[src/rtl/pipelined_ripple_adder_if.sv]
// Operand/result bundle for pipelined_ripple_adder.
// The master side issues operations; the slave side (the adder) returns results.
interface pipelined_ripple_adder_if #(
    parameter int unsigned WIDTH = 8
);
    logic             in_valid;
    logic             sub;
    logic [WIDTH-1:0] a;
    logic [WIDTH-1:0] b;
    logic             cin;
    logic             out_valid;
    logic [WIDTH-1:0] sum;
    logic             cout;
    logic             ovf;

    modport master (
        output in_valid, sub, a, b, cin,
        input  out_valid, sum, cout, ovf
    );

    modport slave (
        input  in_valid, sub, a, b, cin,
        output out_valid, sum, cout, ovf
    );
endinterface

[src/rtl/pipelined_ripple_adder.sv]
// Path-balanced ripple-carry adder/subtractor: one STAGE_BITS-wide carry slice per
// pipeline stage, with skew registers for unconsumed operand bits and deskew for sums.
module pipelined_ripple_adder #(
    parameter int unsigned WIDTH      = 8,
    parameter int unsigned STAGE_BITS = 2
) (
    input  logic                     clk,
    input  logic                     rst,
    pipelined_ripple_adder_if.slave  bus
);
    localparam int unsigned S = (WIDTH + STAGE_BITS - 1) / STAGE_BITS;

    // r_a/r_b/r_c[k]: operands and carry entering slice k; r_sum[k]: sum after slice k.
    logic [S:0]       r_v;
    logic [WIDTH-1:0] r_a   [S];
    logic [WIDTH-1:0] r_b   [S];
    logic [S-1:0]     r_c;
    logic [WIDTH-1:0] r_sum [S];
    logic             r_cout;
    logic             r_ovf;

    logic [WIDTH-1:0] w_sum_nxt [S];
    logic [S-1:0]     w_c_nxt;
    logic             w_cmsb;
    logic             w_c;
    logic [WIDTH-1:0] w_s;

    always_comb begin
        w_sum_nxt = '{default: '0};
        w_c_nxt   = '0;
        w_cmsb    = 1'b0;
        w_c       = 1'b0;
        w_s       = '0;
        for (int unsigned k = 0; k < S; k++) begin
            w_c = r_c[k];
            w_s = (k == 0) ? '0 : r_sum[(k == 0) ? 0 : k - 1];
            for (int unsigned n = k * STAGE_BITS; n < WIDTH && n < (k + 1) * STAGE_BITS; n++) begin
                if (n == WIDTH - 1) begin
                    w_cmsb = w_c;
                end
                w_s[n] = r_a[k][n] ^ r_b[k][n] ^ w_c;
                w_c    = (r_a[k][n] & r_b[k][n]) | (w_c & (r_a[k][n] ^ r_b[k][n]));
            end
            w_sum_nxt[k] = w_s;
            w_c_nxt[k]   = w_c;
        end
    end

    always_ff @(posedge clk or posedge rst) begin
        if (rst) begin
            r_v    <= '0;
            r_c    <= '0;
            r_cout <= 1'b0;
            r_ovf  <= 1'b0;
            for (int unsigned k = 0; k < S; k++) begin
                r_a[k]   <= '0;
                r_b[k]   <= '0;
                r_sum[k] <= '0;
            end
        end else begin
            r_v <= {r_v[S-1:0], bus.in_valid};
            if (bus.in_valid) begin
                r_a[0] <= bus.a;
                r_b[0] <= bus.b ^ {WIDTH{bus.sub}};
                r_c[0] <= bus.sub | bus.cin;
            end
            for (int unsigned k = 1; k < S; k++) begin
                if (r_v[k-1]) begin
                    r_a[k] <= r_a[k-1];
                    r_b[k] <= r_b[k-1];
                    r_c[k] <= w_c_nxt[k-1];
                end
            end
            for (int unsigned k = 0; k < S; k++) begin
                if (r_v[k]) begin
                    r_sum[k] <= w_sum_nxt[k];
                end
            end
            if (r_v[S-1]) begin
                r_cout <= w_c_nxt[S-1];
                r_ovf  <= w_cmsb ^ w_c_nxt[S-1];
            end
        end
    end

    assign bus.out_valid = r_v[S];
    assign bus.sum       = r_sum[S-1];
    assign bus.cout      = r_cout;
    assign bus.ovf       = r_ovf;
endmodule

[src/flat_wrapper.sv]
// flat-port wrapper written by rule: the top's interface ports become plain ports
module pipelined_ripple_adder_flat 
#(
    parameter int unsigned WIDTH      = 8,
    parameter int unsigned STAGE_BITS = 2
)
  (clk, rst, bus_in_valid, bus_sub, bus_a, bus_b, bus_cin, bus_out_valid, bus_sum, bus_cout, bus_ovf);
  pipelined_ripple_adder_if #(.WIDTH(WIDTH)) bus_i ();
  input  logic clk;
  input  logic rst;
  input wire logic [$bits(bus_i.in_valid)-1:0] bus_in_valid;
  input wire logic [$bits(bus_i.sub)-1:0] bus_sub;
  input wire logic [$bits(bus_i.a)-1:0] bus_a;
  input wire logic [$bits(bus_i.b)-1:0] bus_b;
  input wire logic [$bits(bus_i.cin)-1:0] bus_cin;
  output wire logic [$bits(bus_i.out_valid)-1:0] bus_out_valid;
  output wire logic [$bits(bus_i.sum)-1:0] bus_sum;
  output wire logic [$bits(bus_i.cout)-1:0] bus_cout;
  output wire logic [$bits(bus_i.ovf)-1:0] bus_ovf;
  assign bus_i.in_valid = bus_in_valid;
  assign bus_i.sub = bus_sub;
  assign bus_i.a = bus_a;
  assign bus_i.b = bus_b;
  assign bus_i.cin = bus_cin;
  assign bus_out_valid = bus_i.out_valid;
  assign bus_sum = bus_i.sum;
  assign bus_cout = bus_i.cout;
  assign bus_ovf = bus_i.ovf;
  pipelined_ripple_adder #(.WIDTH(WIDTH), .STAGE_BITS(STAGE_BITS)) u_core (.clk(clk), .rst(rst), .bus(bus_i));
endmodule
[config.mk]
export PLATFORM = asap7
export DESIGN_NAME = pipelined_ripple_adder_flat
export DESIGN_NICKNAME = d
export VERILOG_FILES = /design/src/rtl/pipelined_ripple_adder_if.sv /design/src/rtl/pipelined_ripple_adder.sv /design/src/flat_wrapper.sv
export SDC_FILE = /design/constraint.sdc
export NUM_CORES = 1
export LEC_CHECK = 0
export BUFFER_PORTS_ARGS = -buffer_cell BUFx2_ASAP7_75t_R
export CAP_MARGIN = 20
export CORE_MARGIN = 1
export CORE_UTILIZATION = 64
export CORNER = TC
export CTS_CLUSTER_DIAMETER = 40
export DETAILED_ROUTE_END_ITERATION = 10
export MAX_ROUTING_LAYER = M5
export PLACE_DENSITY = 0.89
export RECOVER_POWER = 100
export SETUP_SLACK_MARGIN = 2.0
export SLEW_MARGIN = 10
export SYNTH_ARGS = -nofsm -noshare
export SYNTH_HDL_FRONTEND = slang
export SYNTH_SLANG_ARGS = --single-unit
[constraint.sdc]
# times in ps, capacitances in fF
create_clock -name clk -period 680 [get_ports clk]
set_input_delay 68 -clock clk [delete_from_list [all_inputs] [get_ports clk]]
set_output_delay 68 -clock clk [all_outputs]
set_load 0.5 [all_outputs]
[asap7_excerpts/config.mk]
# Some lines of asap7/config.mk
# The design's config.mk overrides what is set with ?=.
export DONT_USE_CELLS          = *x1p*_ASAP7* *xp*_ASAP7*
export DONT_USE_CELLS          += SDF* ICG*
export IO_PLACER_H             ?= M4
export IO_PLACER_V             ?= M5
export MIN_ROUTING_LAYER       ?= M2
export MIN_CLK_ROUTING_LAYER   ?= M4
export MAX_ROUTING_LAYER       ?= M7
[asap7_excerpts/tech.lef]
# Some lines of asap7/lef/asap7_tech_1x_201209.lef
LAYER M2
  TYPE ROUTING ;
  DIRECTION HORIZONTAL ;
  WIDTH 0.018 ;
  PITCH 0.045 0.036 ;
END M2
LAYER M3
  TYPE ROUTING ;
  DIRECTION VERTICAL ;
  PITCH 0.036 ;
  WIDTH 0.018 ;
END M3
LAYER M4
  TYPE ROUTING ;
  DIRECTION HORIZONTAL ;
  PITCH 0.048 ;
  WIDTH 0.024 ;
END M4
LAYER M5
  TYPE ROUTING ;
  DIRECTION VERTICAL ;
  PITCH 0.048 ;
  WIDTH 0.024 ;
END M5
LAYER M6
  TYPE ROUTING ;
  DIRECTION HORIZONTAL ;
  PITCH 0.064 ;
  WIDTH 0.032 ;
END M6
LAYER M7
  TYPE ROUTING ;
  DIRECTION VERTICAL ;
  PITCH 0.064 ;
  WIDTH 0.032 ;
  TYPE ROUTING ;
  DIRECTION VERTICAL ;
END M7
# Some lines of asap7/lef/asap7sc7p5t_28_R_1x_220121a.lef
SITE asap7sc7p5t
  CLASS CORE ;
  SIZE 0.054 BY 0.270 ;
END asap7sc7p5t
[asap7_excerpts/setRC.tcl]
# Some lines of asap7/setRC.tcl
# kohm/um and fF/um, for estimates until the routed wires are extracted.
set_layer_rc -layer M2 -resistance 4.62311E-02 -capacitance 1.84542E-01
set_layer_rc -layer M3 -resistance 3.63251E-02 -capacitance 1.53955E-01
set_layer_rc -layer M4 -resistance 2.03083E-02 -capacitance 1.89434E-01
set_layer_rc -layer M5 -resistance 1.93005E-02 -capacitance 1.71593E-01
set_layer_rc -layer M6 -resistance 1.18619E-02 -capacitance 1.76146E-01
set_layer_rc -layer M7 -resistance 1.25311E-02 -capacitance 1.47030E-01
set_wire_rc -signal -resistance 3.23151E-02 -capacitance 1.73323E-01
set_wire_rc -clock -resistance 5.13971E-02 -capacitance 1.44549E-01
[asap7_excerpts/cells.lib]
/* Excerpt of the cell library that the flow read, with its values unchanged. It holds, for a
   selection of cell families, the type with the most total area after synthesis (run 1). It also
   covers part of the worst setup path after synthesis (run 1). Delay tables are given for some arcs
   of that path. The other tables are samples, cut to their first index points. Units and nominal
   conditions, the same in each file, are given once. Everything else is left out. */
/* asap7/lib/NLDM/asap7sc7p5t_INVBUF_RVT_TT_nldm_220122.lib.gz */
library (asap7sc7p5t_INVBUF_RVT_TT_nldm_211120) {
  delay_model : table_lookup;
  capacitive_load_unit (1,ff);
  leakage_power_unit : "1pW";
  time_unit : "1ps";
  voltage_unit : "1V";
  nom_temperature : 25;
  nom_voltage : 0.7;
  operating_conditions (PVT_0P7V_25C) {
    process : 1;
    temperature : 25;
    voltage : 0.7;
  }
  cell (INVx1_ASAP7_75t_R) {
    area : 0.04374;
    leakage_power () {
      value : 51.1588;
    }
    pin (Y) {
      direction : output;
      function : "!A";
    }
    pin (A) {
      direction : input;
      capacitance : 0.619928;
      rise_capacitance : 0.619928;
      fall_capacitance : 0.619647;
    }
  }
}
/* asap7/lib/NLDM/asap7sc7p5t_OA_RVT_TT_nldm_211120.lib.gz */
library (asap7sc7p5t_OA_RVT_TT_nldm_211120) {
  power_lut_template (power_template_7x7_x1) {
    variable_1 : input_transition_time;
    variable_2 : total_output_net_capacitance;
  }
  cell (OA21x2_ASAP7_75t_R) {
    area : 0.10206;
    leakage_power () {
      value : 177.822;
    }
    pin (Y) {
      direction : output;
      function : "(A1 * B) + (A2 * B)";
      internal_power () {
        related_pin : "B";
        when : "(!A1 * A2)";
        rise_power (power_template_7x7_x1) {
          index_1 ("5, 10");
          index_2 ("1.44, 2.88");
          values ( \
            "0.171632, 0.179926", \
            "0.167973, 0.176017" \
          );
        }
      }
    }
    pin (A1) {
      direction : input;
      capacitance : 0.554684;
      rise_capacitance : 0.547145;
      fall_capacitance : 0.554684;
    }
    pin (A2) {
      direction : input;
      capacitance : 0.584891;
      rise_capacitance : 0.583924;
      fall_capacitance : 0.584891;
    }
    pin (B) {
      direction : input;
      capacitance : 0.572654;
      rise_capacitance : 0.572654;
      fall_capacitance : 0.565111;
    }
  }
}
/* asap7/lib/NLDM/asap7sc7p5t_SEQ_RVT_TT_nldm_220123.lib */
library (asap7sc7p5t_SEQ_RVT_TT_nldm_220123) {
  power_lut_template (passive_power_template_7x1) {
    variable_1 : input_transition_time;
  }
  cell (DFFASRHQNx1_ASAP7_75t_R) {
    area : 0.37908;
    leakage_power () {
      value : 288.555;
    }
    pin (QN) {
      direction : output;
      function : "IQN";
    }
    pin (CLK) {
      direction : input;
      capacitance : 0.462899;
      rise_capacitance : 0.462899;
      fall_capacitance : 0.461096;
      internal_power () {
        when : "(!D * !RESETN * !SETN * !QN)";
        rise_power (passive_power_template_7x1) {
          index_1 ("5, 10");
          values ( \
            "0.267014, 0.264108" \
          );
        }
      }
    }
    pin (D) {
      direction : input;
      capacitance : 0.561679;
      rise_capacitance : 0.561679;
      fall_capacitance : 0.558755;
    }
    pin (RESETN) {
      direction : input;
      capacitance : 0.73979;
      rise_capacitance : 0.73979;
      fall_capacitance : 0.737324;
    }
    pin (SETN) {
      direction : input;
      capacitance : 1.07945;
      rise_capacitance : 1.07724;
      fall_capacitance : 1.07945;
    }
    ff (IQN,IQNN) {
      clear : "!SETN";
      clocked_on : "CLK";
      next_state : "!D";
      preset : "!RESETN";
    }
  }
}
/* asap7/lib/NLDM/asap7sc7p5t_SIMPLE_RVT_TT_nldm_211120.lib.gz */
library (asap7sc7p5t_SIMPLE_RVT_TT_nldm_211120) {
  lu_table_template (delay_template_7x7_x1) {
    variable_1 : input_net_transition;
    variable_2 : total_output_net_capacitance;
  }
  cell (FAx1_ASAP7_75t_R) {
    area : 0.20412;
    leakage_power () {
      value : 212.189;
    }
    pin (CON) {
      direction : output;
      function : "(!A * !B) + (!A * !CI) + (!B * !CI)";
    }
    pin (SN) {
      direction : output;
      function : "(A * B * !CI) + (A * !B * CI) + (!A * B * CI) + (!A * !B * !CI)";
      timing () {
        related_pin : "A";
        timing_sense : non_unate;
        timing_type : combinational;
        cell_fall (delay_template_7x7_x1) {
          index_1 ("5, 10, 20, 40, 80, 160, 320");
          index_2 ("0.72, 1.44, 2.88, 5.76, 11.52, 23.04, 46.08");
          values ( \
            "37.6963, 51.3093, 78.3153, 132.082, 239.667, 454.562, 884.123", \
            "39.3548, 52.9734, 79.995, 133.815, 240.946, 456.238, 885.907", \
            "42.1307, 55.8425, 82.9065, 136.755, 244.419, 459.025, 888.839", \
            "47.0917, 61.0362, 88.2461, 142.136, 249.527, 464.648, 894.369", \
            "55.6047, 70.3093, 98.3887, 152.604, 260.306, 474.938, 904.878", \
            "67.7653, 84.6533, 115.676, 172.79, 281.678, 496.243, 925.904", \
            "84.3929, 104.556, 141.272, 205.153, 319.879, 538.53, 966.149" \
          );
        }
      }
    }
    pin (A) {
      direction : input;
      capacitance : 1.82696;
      rise_capacitance : 1.82329;
      fall_capacitance : 1.82696;
    }
    pin (B) {
      direction : input;
      capacitance : 1.99671;
      rise_capacitance : 1.99586;
      fall_capacitance : 1.99671;
    }
    pin (CI) {
      direction : input;
      capacitance : 1.49446;
      rise_capacitance : 1.4923;
      fall_capacitance : 1.49446;
    }
  }
  cell (NAND2x1_ASAP7_75t_R) {
    area : 0.08748;
    leakage_power () {
      value : 91.2355;
    }
    pin (Y) {
      direction : output;
      function : "(!A) + (!B)";
      timing () {
        related_pin : "B";
        timing_sense : negative_unate;
        timing_type : combinational;
        cell_rise (delay_template_7x7_x1) {
          index_1 ("5, 10, 20, 40, 80, 160, 320");
          index_2 ("0.72, 1.44, 2.88, 5.76, 11.52, 23.04, 46.08");
          values ( \
            "8.419, 11.4826, 17.3441, 28.825, 51.5979, 97.0323, 187.847", \
            "10.162, 13.1686, 19.0423, 30.5922, 53.3917, 98.8044, 189.635", \
            "13.3084, 16.7799, 22.6515, 34.1504, 57.0868, 102.469, 193.251", \
            "17.7759, 22.5123, 29.8862, 41.8162, 64.6018, 110.272, 200.694", \
            "24.1527, 30.6965, 40.686, 55.8825, 79.3889, 124.63, 215.237", \
            "33.4962, 42.2914, 56.0224, 77.1194, 108.249, 155.287, 246.146", \
            "47.5216, 58.9688, 78.0247, 106.629, 149.89, 212.137, 307.112" \
          );
        }
      }
    }
    pin (A) {
      direction : input;
      capacitance : 0.990183;
      rise_capacitance : 0.990183;
      fall_capacitance : 0.953971;
    }
    pin (B) {
      direction : input;
      capacitance : 0.990331;
      rise_capacitance : 0.988843;
      fall_capacitance : 0.990331;
    }
  }
}
* Cells and area after synthesis (run 1), for the excerpt's cell types
** Cells by type
- DFFASRHQNx1 :: number 71, area of all instances 26.915 µm²
- OA21x2 :: number 55, area of all instances 5.613 µm²
- NAND2x1 :: number 52, area of all instances 4.549 µm²
- INVx1 :: number 49, area of all instances 2.143 µm²
- FAx1 :: number 8, area of all instances 1.633 µm²
- other types (16) :: number 61, area of all instances 7.567 µm²
- all cells :: number 296, area of all instances 48.420 µm²

* Worst setup path after synthesis (run 1), arc by arc
Ideal clock, no wire load.
** Start of the path
- Kind :: register to register
- Clock arrival at the launching flip-flop :: 0.0 ps
** Arc by arc
- DFFASRHQNx1 :: arc CLK -> QN, edges rise -> fall, slew at the input 0.0 ps, fanout 1, load capacitance 0.62 fF, arc delay 49.8 ps
- INVx1 :: arc A -> Y, edges fall -> rise, slew at the input 20.3 ps, fanout 2, load capacitance 2.58 fF, arc delay 20.0 ps
- FAx1 :: arc B -> CON, edges rise -> fall, slew at the input 26.8 ps, fanout 2, load capacitance 1.17 fF, arc delay 25.2 ps
- INVx1 :: arc A -> Y, edges fall -> rise, slew at the input 30.3 ps, fanout 2, load capacitance 2.39 fF, arc delay 22.5 ps
- FAx1 :: arc A -> SN, edges rise -> fall, slew at the input 27.9 ps, fanout 1, load capacitance 0.99 fF, arc delay 49.3 ps
- NAND2x1 :: arc B -> Y, edges fall -> rise, slew at the input 32.2 ps, fanout 1, load capacitance 0.57 fF, arc delay 15.2 ps
- OA21x2 :: arc B -> Y, edges rise -> rise, slew at the input 15.7 ps, fanout 1, load capacitance 0.56 fF, arc delay 22.0 ps
** At the end point
- Arrival time :: 204.0 ps
- Data required time :: 661.2 ps
- Path slack :: 457.2 ps

==> results of run 1 <==
## per-stage QoR
| stage | utilization | hold slack, ps |
|---|---|---|
| 2_1_floorplan | - | 53.7 |
| 3_3_place_gp | 0.732 | 58.2 |
| 3_5_place_dp | 0.732 | 58.9 |
| 4_1_cts | 0.752 | 18.8 |
| 5_1_grt | 0.747 | 14.6 |
| 6_report | 0.747 | 20.8 |
## state kept, by name, summed over array words and instances (netlist names)
signal / count
u_core.bus.ovf: 1
u_core.r_sum: 12
u_core.r_v: 5
u_core.r_a: 20
u_core.r_b: 20
u_core.bus.cout: 1
u_core.r_c: 4
u_core.bus.sum: 8
## worst max-delay path, cell delays in order (launching register included)
cell         delay (ps)
DFFASRHQNx1         121
INVx1                88
NAND2x1              34
OA21x2               26
## logic make-up after synthesis
family | Yosys count | share of synthesized area
adders and majority gates | 8 | 0.0337
DFF | 71 | 0.556
other | 1 | 0.000903
buffers and inverters | 74 | 0.113
xor gates and xnor gates | 8 | 0.0289
and+or+nand+nor | 69 | 0.128
AOI/OAI and AO/OA | 65 | 0.140
## metal layers
layer  part of all wire  routed length [µm]
M3                 0.54                 317
M7                    0                   0
M5                0.022                  13
M6                    0                   0
M2                 0.36                 216
M4                0.076                  45
## layout make-up
cell class / count / area [µm²] / area share
clock buffers: 14 / 1.36 / 0.0251
tie cells: 71 / 3.11 / 0.0575
inverters: 54 / 2.38 / 0.0440
well taps: 62 / 1.81 / 0.0335
multi-input cells: 150 / 16.0 / 0.296
clock inverters: 2 / 0.146 / 0.00270
repair buffers: 32 / 2.33 / 0.0432
flip-flops and latches: 71 / 26.9 / 0.498
## power by group through the flow
stage	registers (mW)	clock network, mW	logic [mW]
global placement	0.151	0	0.0677
CTS	0.148	0.0741	0.0696
global route	0.149	0.0777	0.0731
finish	0.148	0.0735	0.0686
detailed placement	0.152	0	0.0695
floorplan	0.150	0	0.0656
## path summary, 6_finish.rpt
| check | from | endpoint |
|---|---|---|
| setup / recovery | u_core.r_v[0]$_DFF_PP0_ | u_core.r_sum[24]$_DFFE_PP0P_ |
| hold / removal | bus_a[5] | u_core.r_a[29]$_DFFE_PP0P_ |
| setup reg to reg | u_core.r_v[0]$_DFF_PP0_ | u_core.r_sum[24]$_DFFE_PP0P_ |
| hold reg to reg | u_core.r_b[23]$_DFFE_PP0P_ | u_core.r_b[15]$_DFFE_PP0P_ |
| max in group asynchronous | rst | u_core.r_c[3]$_DFFE_PP0P_ |
| min in group asynchronous | rst | u_core.bus.sum[1]$_DFFE_PP0P_ |
## cell usage in the layout (no fill, tap or decap), drive strengths merged
cell	count
BUF	46
FA	8
OA21	55
NAND2	54
TIEHI	71
AND4	2
INV	56
AOI21	10
DFFASRHQN	71
XNOR2	8
OR3	2
AND2	11
==> metrics.yaml, run 1 <==
run_status: "finished clean"
cp_max_fo: 18
postLayoutCellArea_um2: 54.0
grt-busiest-layer: "M3"
dp.final_hpwl_um: 460
grt_pass1_wl_mm: 1.04
min_path_type: "in -> reg"
antennaDiodeCount: 0
final-setup-viol-count: 0
worstPathRequired_ps: 726
first_global_vias: 2445
syn_area_um2: 48.4
cts.path.max_buffers: 2
layoutNonFillerInstCount: 456
total_leakage_power_nw: 32.4
grtUsagem3: 0.150
cts-root-buf: "BUFx2"
num_rows: 31
drv_cap: 0
clk_latency_worst_skew_pair_ps: 64
max_slew_margin: 0.0680
placedCellCount: 440
ys_ff_latch: 71
post_detailed_route_count_of_antenna_violating_nets: 0
syn_inst: 296
synthTopCellsByArea: "DFFASRHQNx1 (56%), OA21x2 (12%), NAND2x1 (9.4%), INVx1 (4.4%), FAx1 (3.4%)"
synthFlopType: "DFFASRHQNx1"
top_level_ports: 32
routed_via_density: 5.39
setup_ws_ps: 390
cts.htree.levels: 3
synth_top_cell_area_share: 0.556
area.growth.synth_to_final_pct: 11.6
pwr-share-clk: 0.254
final_min_period_over_clock_period: 0.426
width_of_the_chip_um: 10.7
firstDrtPassIters: 3
synth.yosys.warnings: 1
cts_sinks: 71
yosysTopAreaCell: "DFFASRHQNx1"
groute.layer.m4.usage: 0.0216
port_buffers: 31
worstMarginPinSlew_ps: 298
seq_power_share: 0.510
fin_nets: 418
cts_buffers: 9
r2r_setup_slack_ps: 390
setup_total_negative_slack_ps: 0
clk_pin_slew_worst_paths_ps: 33
floorplan_core_area_um2: 72.3
cts_tree: "done"
post_cts.resized_instances: 0
dp_slack_ps: 446
nFillCells: 357
crit_path_end_kind: "flip-flop"
effective_utilization_at_floorplan: 0.670
yosysUniqueCellTypes: 21
timing.fmax_mhz: 3450
swShare: 0.299
die-height_um: 10.7
rsz_0062_raised_after_global_routing: "no"
gr-usage-m2: 0.149
cp-start-kind: "flip-flop"
total_power_mw: 0.290
cellPowerDensity_nw_per_um2: 5360
min_period_ps: 290
drc_errors: 0
combPwrFrac: 0.237
post_cts.repair.setup_buffers: 0
number_of_endpoints_with_negative_hold_slack_in_the_final_report: 0
grt_max_degree: 72
cp_data_arrival_time_ps: 336
design.die.area_um2: 114
route.detailed.wl_per_inst_um: 1.30
clock-skew-final_ps: 6.79
cts_hold_buf: 0
globalRoute.totalOverflow: 0
post-synth-top-count-cell: "DFFASRHQNx1"
ys_seq_area_frac: 0.556
p_sw_mw: 0.0868
asyncSetResetFlopFracSynth: 1.00
power.ir.vdd_worst_mv: 1.26
drt_iter0_drcs: 94
timing.reg2reg.worst_path_depth: 3
power_report.internal_total_mw: 0.203
finalWirelength_um: 592
routabilityCongestion: 0.548
dr_total_vias: 2458
whs_path_depth: 2
layout-drive-gt1-share: 0.299
slew_violations: 0
postSynthAreaPerCell_um2: 0.164
overall_global_routing_usage: 0.0937
worst-setup-path-type: "reg -> reg"
synth_cell_count_leaders: "DFFASRHQNx1 (71), OA21x2 (55), NAND2x1 (52), INVx1 (49), AND2x2 (11)"
placement_cell_area_um2: 52.9
Note: power is estimated with default switching activity, not from simulation.
==> run 2: changes to the inputs <==
--- a/config.mk
+++ b/config.mk
@@ -5,15 +5,16 @@
 export SDC_FILE = /design/constraint.sdc
 export NUM_CORES = 1
 export LEC_CHECK = 0
+export ABC_AREA = 1
 export BUFFER_PORTS_ARGS = -buffer_cell BUFx2_ASAP7_75t_R
 export CAP_MARGIN = 20
 export CORE_MARGIN = 1
-export CORE_UTILIZATION = 64
+export CORE_UTILIZATION = 59
 export CORNER = TC
 export CTS_CLUSTER_DIAMETER = 40
 export DETAILED_ROUTE_END_ITERATION = 10
 export MAX_ROUTING_LAYER = M5
-export PLACE_DENSITY = 0.89
+export PLACE_DENSITY = 0.84
 export RECOVER_POWER = 100
 export SETUP_SLACK_MARGIN = 2.0
 export SLEW_MARGIN = 10
==> constraint.sdc (replaced) <==
# times in ps, capacitances in fF
create_clock -name clk -period 280 [get_ports clk]
set_input_delay 28 -clock clk [delete_from_list [all_inputs] [get_ports clk]]
set_output_delay 28 -clock clk [all_outputs]
set_load 0.5 [all_outputs]
==> run 2 against run 1 <==
- count of clock-buffer cells in the layout rose by 1
- area after synthesis fell by 3.5%
- via count rose by 3.7%
- largest cell class unchanged
- highest routed layer unchanged
==> metrics.yaml, run 2 <==
run_status: "finished clean"
ys_seq_area_frac: 0.576  # +0.0199
design.die.area_um2: 119  # +3.8%
final-setup-viol-count: 0  # unchanged
whs_path_depth: 3  # +1
slew_violations: 0  # unchanged
synth_cell_count_leaders: "DFFASRHQNx1 (71), NOR2x1 (48), INVx1 (41), AO21x1 (36)"
grt_max_degree: 52  # -28%
top_level_ports: 32  # unchanged
drt_iter0_drcs: 68  # -28%
yosysTopAreaCell: "DFFASRHQNx1"
timing.rr.start: "u_core.r_b[6]$_DFFE_PP0P_"
max_slew_margin: 0.320  # +0.252
cts-root-buf: "BUFx2"
post_cts.repair.setup_buffers: 0  # unchanged
reg2reg_to: "u_core.bus.sum[7]$_DFFE_PP0P_"
drc_errors: 0  # unchanged
clk_latency_worst_skew_pair_ps: 63  # about the same
cts_sinks: 71  # unchanged
drv_cap: 0  # unchanged
min_period_ps: 241  # -49.0 ps
antennaDiodeCount: 0  # unchanged
final_min_period_over_clock_period: 0.860  # +0.434
postSynthAreaPerCell_um2: 0.162  # -0.78%
dr_wl_m3_um: 316  # -0.32%
cts_buffers: 9  # unchanged
route.detailed.wl_per_inst_um: 1.27  # -2.5%
wl_m4_um: 41  # -8.9%
first_global_vias: 2542  # +4.0%
routed_via_density: 5.38  # -0.27%
cp-start-kind: "flip-flop"
effective_utilization_at_floorplan: 0.611  # -0.0587
timing.reg2reg.worst_path_depth: 6  # +3
finalWirelength_um: 600  # +1.4%
rsz_0062_raised_after_global_routing: "no"
worstPathRequired_ps: 326  # -400 ps
grt_pass1_wl_mm: 1.07  # +3.4%
placement_cell_area_um2: 52.2  # -1.4%
min_path_type: "in -> reg"
synth.yosys.warnings: 1  # unchanged
die-height_um: 10.9  # +1.9%
floorplan_core_area_um2: 76.5  # +5.8%
number_of_endpoints_with_negative_hold_slack_in_the_final_report: 0  # unchanged
cp_data_arrival_time_ps: 286  # -49 ps
cellPowerDensity_nw_per_um2: 12800  # +140%
syn_inst: 288  # -2.7%
layout-drive-gt1-share: 0.271  # -0.0288
worstMarginPinSlew_ps: 218  # -80.7 ps
postLayoutCellArea_um2: 55.2  # +2.1%
r2r_setup_slack_ps: 39  # -351 ps
post_detailed_route_count_of_antenna_violating_nets: 0  # unchanged
dr_total_vias: 2548  # +3.7%
cts.htree.levels: 3  # unchanged
cts.path.max_buffers: 2  # unchanged
setup_total_negative_slack_ps: 0  # unchanged
power.ir.vdd_worst_mv: 3.05  # +140%
final_cell_mix: "DFFASRHQNx1 (71), TIEHIx1 (71), BUFx2 (66)"
num_rows: 32  # +3.2%
clk_pin_slew_worst_paths_ps: 32  # about the same
cts_tree: "done"
asyncSetResetFlopFracSynth: 1.00  # unchanged
overall_global_routing_usage: 0.0903  # -0.00342
worst-setup-path-type: "reg -> reg"
synth_top_cell_area_share: 0.576  # +0.0199
width_of_the_chip_um: 10.9  # +1.9%
post-synth-top-count-cell: "DFFASRHQNx1"
syn_area_um2: 46.7  # -3.5%
firstDrtPassIters: 4  # +1
ys_ff_latch: 71  # unchanged
route.layer.m2.wl_um: 223  # +3.2%
crit_path_end_kind: "flip-flop"
cp_max_fo: 2  # -16
total_leakage_power_nw: 30.8  # -5.0%
routabilityCongestion: 0.563  # +2.6%
port_buffers: 31  # unchanged
top_regs: "u_core.r_a (20), u_core.r_b (20), u_core.r_sum (12)"
synthTopCellsByArea: "DFFASRHQNx1 (58%), NOR2x1 (9.0%), AO21x1 (6.7%), AOI21x1 (4.0%), INVx1 (3.8%)"
globalRoute.totalOverflow: 0  # unchanged
crit_path_start: "u_core.r_b[6]$_DFFE_PP0P_"
yosysUniqueCellTypes: 20  # -4.8%
min_to: "u_core.r_b[30]$_DFFE_PP0P_"
fin_nets: 434  # +3.8%
clock-skew-final_ps: 5.91  # -0.884 ps
area.growth.synth_to_final_pct: 18.0
timing.fmax_mhz: 4150  # +20%
worstHoldStart: "bus_b[6]"
synthFlopType: "DFFASRHQNx1"
dp.final_hpwl_um: 427  # -7.1%
## run 2: cell types whose count changed in the layout (fill, tap and decap cells not counted), moves of 9 or more
cell	previous run	this run
OA21x2	55	1
NAND2x1	52	2
NOR2x1	0	48
AO21x1	0	36
BUFx2	43	66
AO21x2	0	13
INVx1	53	44
## run 2: worst max-delay path: stages (launching register included)
cell and delay [ps]:
DFFASRHQNx1 60, INVx1 21, FAx1 30, INVx1 28, FAx1 54, NOR2x1 15
AO21x1 17
## run 2: layout make-up
| class | count | area (µm²) |
|---|---|---|
| clock buffers | 15 | 1.66 |
| clock inverters | 1 | 0.0729 |
| fillers | 369 | 21.3 |
| inverters | 45 | 1.98 |
| multi-input cells | 151 | 15.5 |
| flip-flops and latches | 71 | 26.9 |
| well taps | 64 | 1.87 |
| tie cells | 71 | 3.11 |
| repair buffers | 56 | 4.08 |
## run 2: timing repair
item / in CTS / in global routing
resized for setup: 0 / 0
hold buffers: 19 / 1
endpoints found under the hold margin: 29 / 1
## run 2: stage by stage
step	hold slack [ps]	setup WS, ps	total power [mW]	instances	utilization
6_report	6.42	39.3	0.707	474	0.721
2_1_floorplan	17.6	55.0	0.495	358	-
3_5_place_dp	51.0	44.5	0.512	438	0.682
5_1_grt	0.0712	23.4	0.733	474	0.721
4_1_cts	2.02	38.4	0.711	473	0.723
3_3_place_gp	50.7	51.2	0.507	438	0.682
## run 2: power breakdown
part           switching (mW)  internal (mW)  total [mW]
combinational          0.0862         0.0795       0.166
sequential             0.0293          0.312       0.341
clock                  0.0984          0.102       0.201
## run 2: worst max path at each step
stage / to / slack [ps] / depth (start not counted)
finish: u_core.bus.sum[7]$_DFFE_PP0P_ / 39 / 6
detailed placement: u_core.bus.sum[7]$_DFFE_PP0P_ / 45 / 6
global placement: u_core.bus.sum[7]$_DFFE_PP0P_ / 51 / 6
CTS: u_core.bus.sum[7]$_DFFE_PP0P_ / 38 / 6
floorplan: u_core.bus.sum[7]$_DFFE_PP0P_ / 55 / 6
global route: u_core.bus.sum[7]$_DFFE_PP0P_ / 23 / 6
## run 2: per-layer routing
| layer | GRT usage | share of wire | up-vias |
|---|---|---|---|
| M1 | - | - | 1017 |
| M2 | 0.149 | 0.37 | 1406 |
| M3 | 0.141 | 0.53 | 110 |
| M4 | 0.0167 | 0.068 | 15 |
| M5 | 0.0344 | 0.032 | 0 |
| M6 | - | 0 | 0 |
| M7 | - | 0 | - |
## run 2: cell families after synthesis
| logic type | synth area share |
|---|---|
| AO/OA/AOI/OAI | 0.145 |
| XOR/XNOR | 0.0274 |
| adder cells (fa/ha/maj) | 0.0349 |
| buffers and inverters | 0.0920 |
| flip-flops | 0.576 |
| other | 0.000936 |
| AND/OR/NAND/NOR | 0.124 |
==> run 3: changes to the inputs <==
--- a/config.mk
+++ b/config.mk
@@ -13,7 +13,6 @@
 export CORNER = TC
 export CTS_CLUSTER_DIAMETER = 40
 export DETAILED_ROUTE_END_ITERATION = 10
-export MAX_ROUTING_LAYER = M5
 export PLACE_DENSITY = 0.84
 export RECOVER_POWER = 100
 export SETUP_SLACK_MARGIN = 2.0
==> run 3 against run 2 <==
- count of clock-buffer cells in the layout shrank 1
- sequential share of layout area rose by 0.12 points
- maximum frequency rose by 0.31%
- clock power shrank 4%
- wire length decreased by 3.8%
- clock skew grew 0.091 ps
- final area shrank 0.24%
- combinational power about the same
- critical path type unchanged
- largest power group unchanged
==> metrics.yaml, run 3 (synthesis gave the netlist of run 2 again) <==
finalWirelength_um: 577  # -3.8%
grt_max_degree: 52  # unchanged
route.detailed.wl_per_inst_um: 1.22  # -3.6%
antennaDiodeCount: 0  # unchanged
worstHoldStart: "bus_b[6]"
dr_total_vias: 2538  # -0.39%
dp.final_hpwl_um: 429  # +0.33%
cts_sinks: 71  # unchanged
crit_path_end_kind: "flip-flop"
whs_path_depth: 3  # unchanged
final_cell_mix: "DFFASRHQNx1 (71), TIEHIx1 (71), BUFx2 (66)"
dp_slack_ps: 45.0  # +0.479 ps
rsz_0062_raised_after_global_routing: "no"
min_path_type: "in -> reg"
setup_ws_ps: 40.0  # +0.752 ps
post_detailed_route_count_of_antenna_violating_nets: 0  # unchanged
min_to: "u_core.r_b[30]$_DFFE_PP0P_"
width_of_the_chip_um: 10.9  # unchanged
clk_pin_slew_worst_paths_ps: 32  # about the same
total_leakage_power_nw: 30.6  # -0.47%
setup_total_negative_slack_ps: 0  # unchanged
crit_path_cell_trace: "INVx1, FAx1, INVx1, FAx1, NOR2x1, AO21x1"
cts_tree: "done"
max_slew_margin: 0.288  # -0.0320
final_min_period_over_clock_period: 0.857  # -0.00269
total_power_mw: 0.698  # -1.3%
clk_latency_worst_skew_pair_ps: 63  # about the same
timing.fmax_mhz: 4170  # +0.31%
pwr-share-clk: 0.275  # -0.009
timing.reg2reg.worst_path_depth: 6  # unchanged
layout-drive-gt1-share: 0.269  # -0.00178
timing.rr.start: "u_core.r_b[6]$_DFFE_PP0P_"
die-height_um: 10.9  # unchanged
top_level_ports: 32  # unchanged
grt_pass1_wl_mm: 1.05  # -2.0%
cellPowerDensity_nw_per_um2: 12700  # -1.1%
first_global_vias: 2518  # -0.94%
run_status: "finished clean"
min_period_ps: 240  # -0.752 ps
cp-start-kind: "flip-flop"
overall_global_routing_usage: 0.0678  # -0.0225
worstPathRequired_ps: 326  # about the same
power_report.internal_total_mw: 0.485  # -1.7%
worst-setup-path-type: "reg -> reg"
reg2reg_to: "u_core.bus.sum[7]$_DFFE_PP0P_"
drv_cap: 0  # unchanged
timing.critical_path.buf_inv: 2  # unchanged
cts-root-buf: "BUFx2"
cts.htree.levels: 3  # unchanged
num_rows: 32  # unchanged
power.ir.vdd_worst_mv: 3.14  # +2.9%
port_buffers: 31  # unchanged
clock-skew-final_ps: 6.00  # +0.0915 ps
cp_max_fo: 2  # unchanged
globalRoute.totalOverflow: 0  # unchanged
logic_depth_of_the_worst_path_buffers_included: 6  # unchanged
timing.critical_path.slowest_cell_delay_ps: 60  # about the same
slew_violations: 0  # unchanged
seq_power_share: 0.488  # +0.006
drt_iter0_drcs: 67  # -1.5%
cts.path.max_buffers: 2  # unchanged
fin_nets: 434  # unchanged
top_regs: "u_core.r_a (20), u_core.r_b (20), u_core.r_sum (12)"
swShare: 0.305  # +0.00296
cp_data_arrival_time_ps: 286  # about the same
drc_errors: 0  # unchanged
number_of_endpoints_with_negative_hold_slack_in_the_final_report: 0  # unchanged
final-setup-viol-count: 0  # unchanged
worst_path_max_delay_cell: "DFFASRHQNx1"
routed_via_density: 5.37  # -0.18%
floorplan_core_area_um2: 76.5  # unchanged
combPwrFrac: 0.236  # +0.002
cpLargestDelayFamily: "adder cells"
area.growth.synth_to_final_pct: 17.7
routabilityCongestion: 0.528  # -6.1%
effective_utilization_at_floorplan: 0.611  # unchanged
firstDrtPassIters: 3  # -1
r2r_setup_slack_ps: 40  # about the same
cts_buffers: 9  # unchanged
p_sw_mw: 0.213  # -0.35%
worstMarginPinSlew_ps: 228  # +10.2 ps
design.die.area_um2: 119  # unchanged
==> run 3: timing repair <==
item                                   in CTS  in global routing
setup buffers                               0                  0
endpoints found under the hold margin      29                  1
resized for setup                           0                  0
hold buffers                               19                  1
==> run 3: worst max-delay path by stage <==
stage,start,to,slack [ps]
3_3_place_gp,u_core.r_b[6]$_DFFE_PP0P_,u_core.bus.sum[7]$_DFFE_PP0P_,51
4_1_cts,u_core.r_b[6]$_DFFE_PP0P_,u_core.bus.sum[7]$_DFFE_PP0P_,40
3_5_place_dp,u_core.r_b[6]$_DFFE_PP0P_,u_core.bus.sum[7]$_DFFE_PP0P_,45
5_1_grt,u_core.r_b[6]$_DFFE_PP0P_,u_core.bus.sum[7]$_DFFE_PP0P_,27
2_1_floorplan,u_core.r_b[6]$_DFFE_PP0P_,u_core.bus.sum[7]$_DFFE_PP0P_,55
6_report,u_core.r_b[6]$_DFFE_PP0P_,u_core.bus.sum[7]$_DFFE_PP0P_,40
==> run 3: cell type report <==
| type | count | area [µm²] |
|---|---|---|
| tap | 64 | 1.87 |
| multi-input combinational | 151 | 15.5 |
| timing repair buffer | 56 | 4.08 |
| clock buffer | 14 | 1.52 |
| sequential | 71 | 26.9 |
| tie | 71 | 3.11 |
| fill | 389 | 21.5 |
| inverter | 45 | 1.98 |
| clock inverter | 1 | 0.0875 |
==> run 3: power by group through the flow <==
stage                     clock network, mW  registers, mW  logic [mW]
final                                 0.192          0.341       0.165
after global routing                  0.204          0.344       0.176
after CTS                             0.194          0.341       0.167
after detailed placement                  0          0.350       0.162
after global placement                    0          0.349       0.158
after floorplan                           0          0.345       0.150
==> run 3: worst register-to-register path: stages, from the launching register on <==
cell,delay (ps)
DFFASRHQNx1,60
INVx1,21
FAx1,31
INVx1,29
FAx1,53
NOR2x1,15
AO21x1,17
==> run 3: stage by stage <==
stage	instance area, µm²	hold slack [ps]	cells	util
2_1_floorplan	49.8	17.6	358	-
3_3_place_gp	52.2	50.7	438	0.682
3_5_place_dp	52.2	51.0	438	0.682
4_1_cts	55.2	1.88	472	0.721
5_1_grt	55.0	0.483	473	0.719
6_report	55.0	6.37	473	0.719
==> run 3: metal layers <==
metal	vias to the layer above	GRT usage	wire length, µm
M2	1413	0.144	219
M7	-	0	0
M1	1016	-	-
M6	0	0	0
M3	94	0.135	295
M4	15	0.0207	41
M5	0	0.0351	21
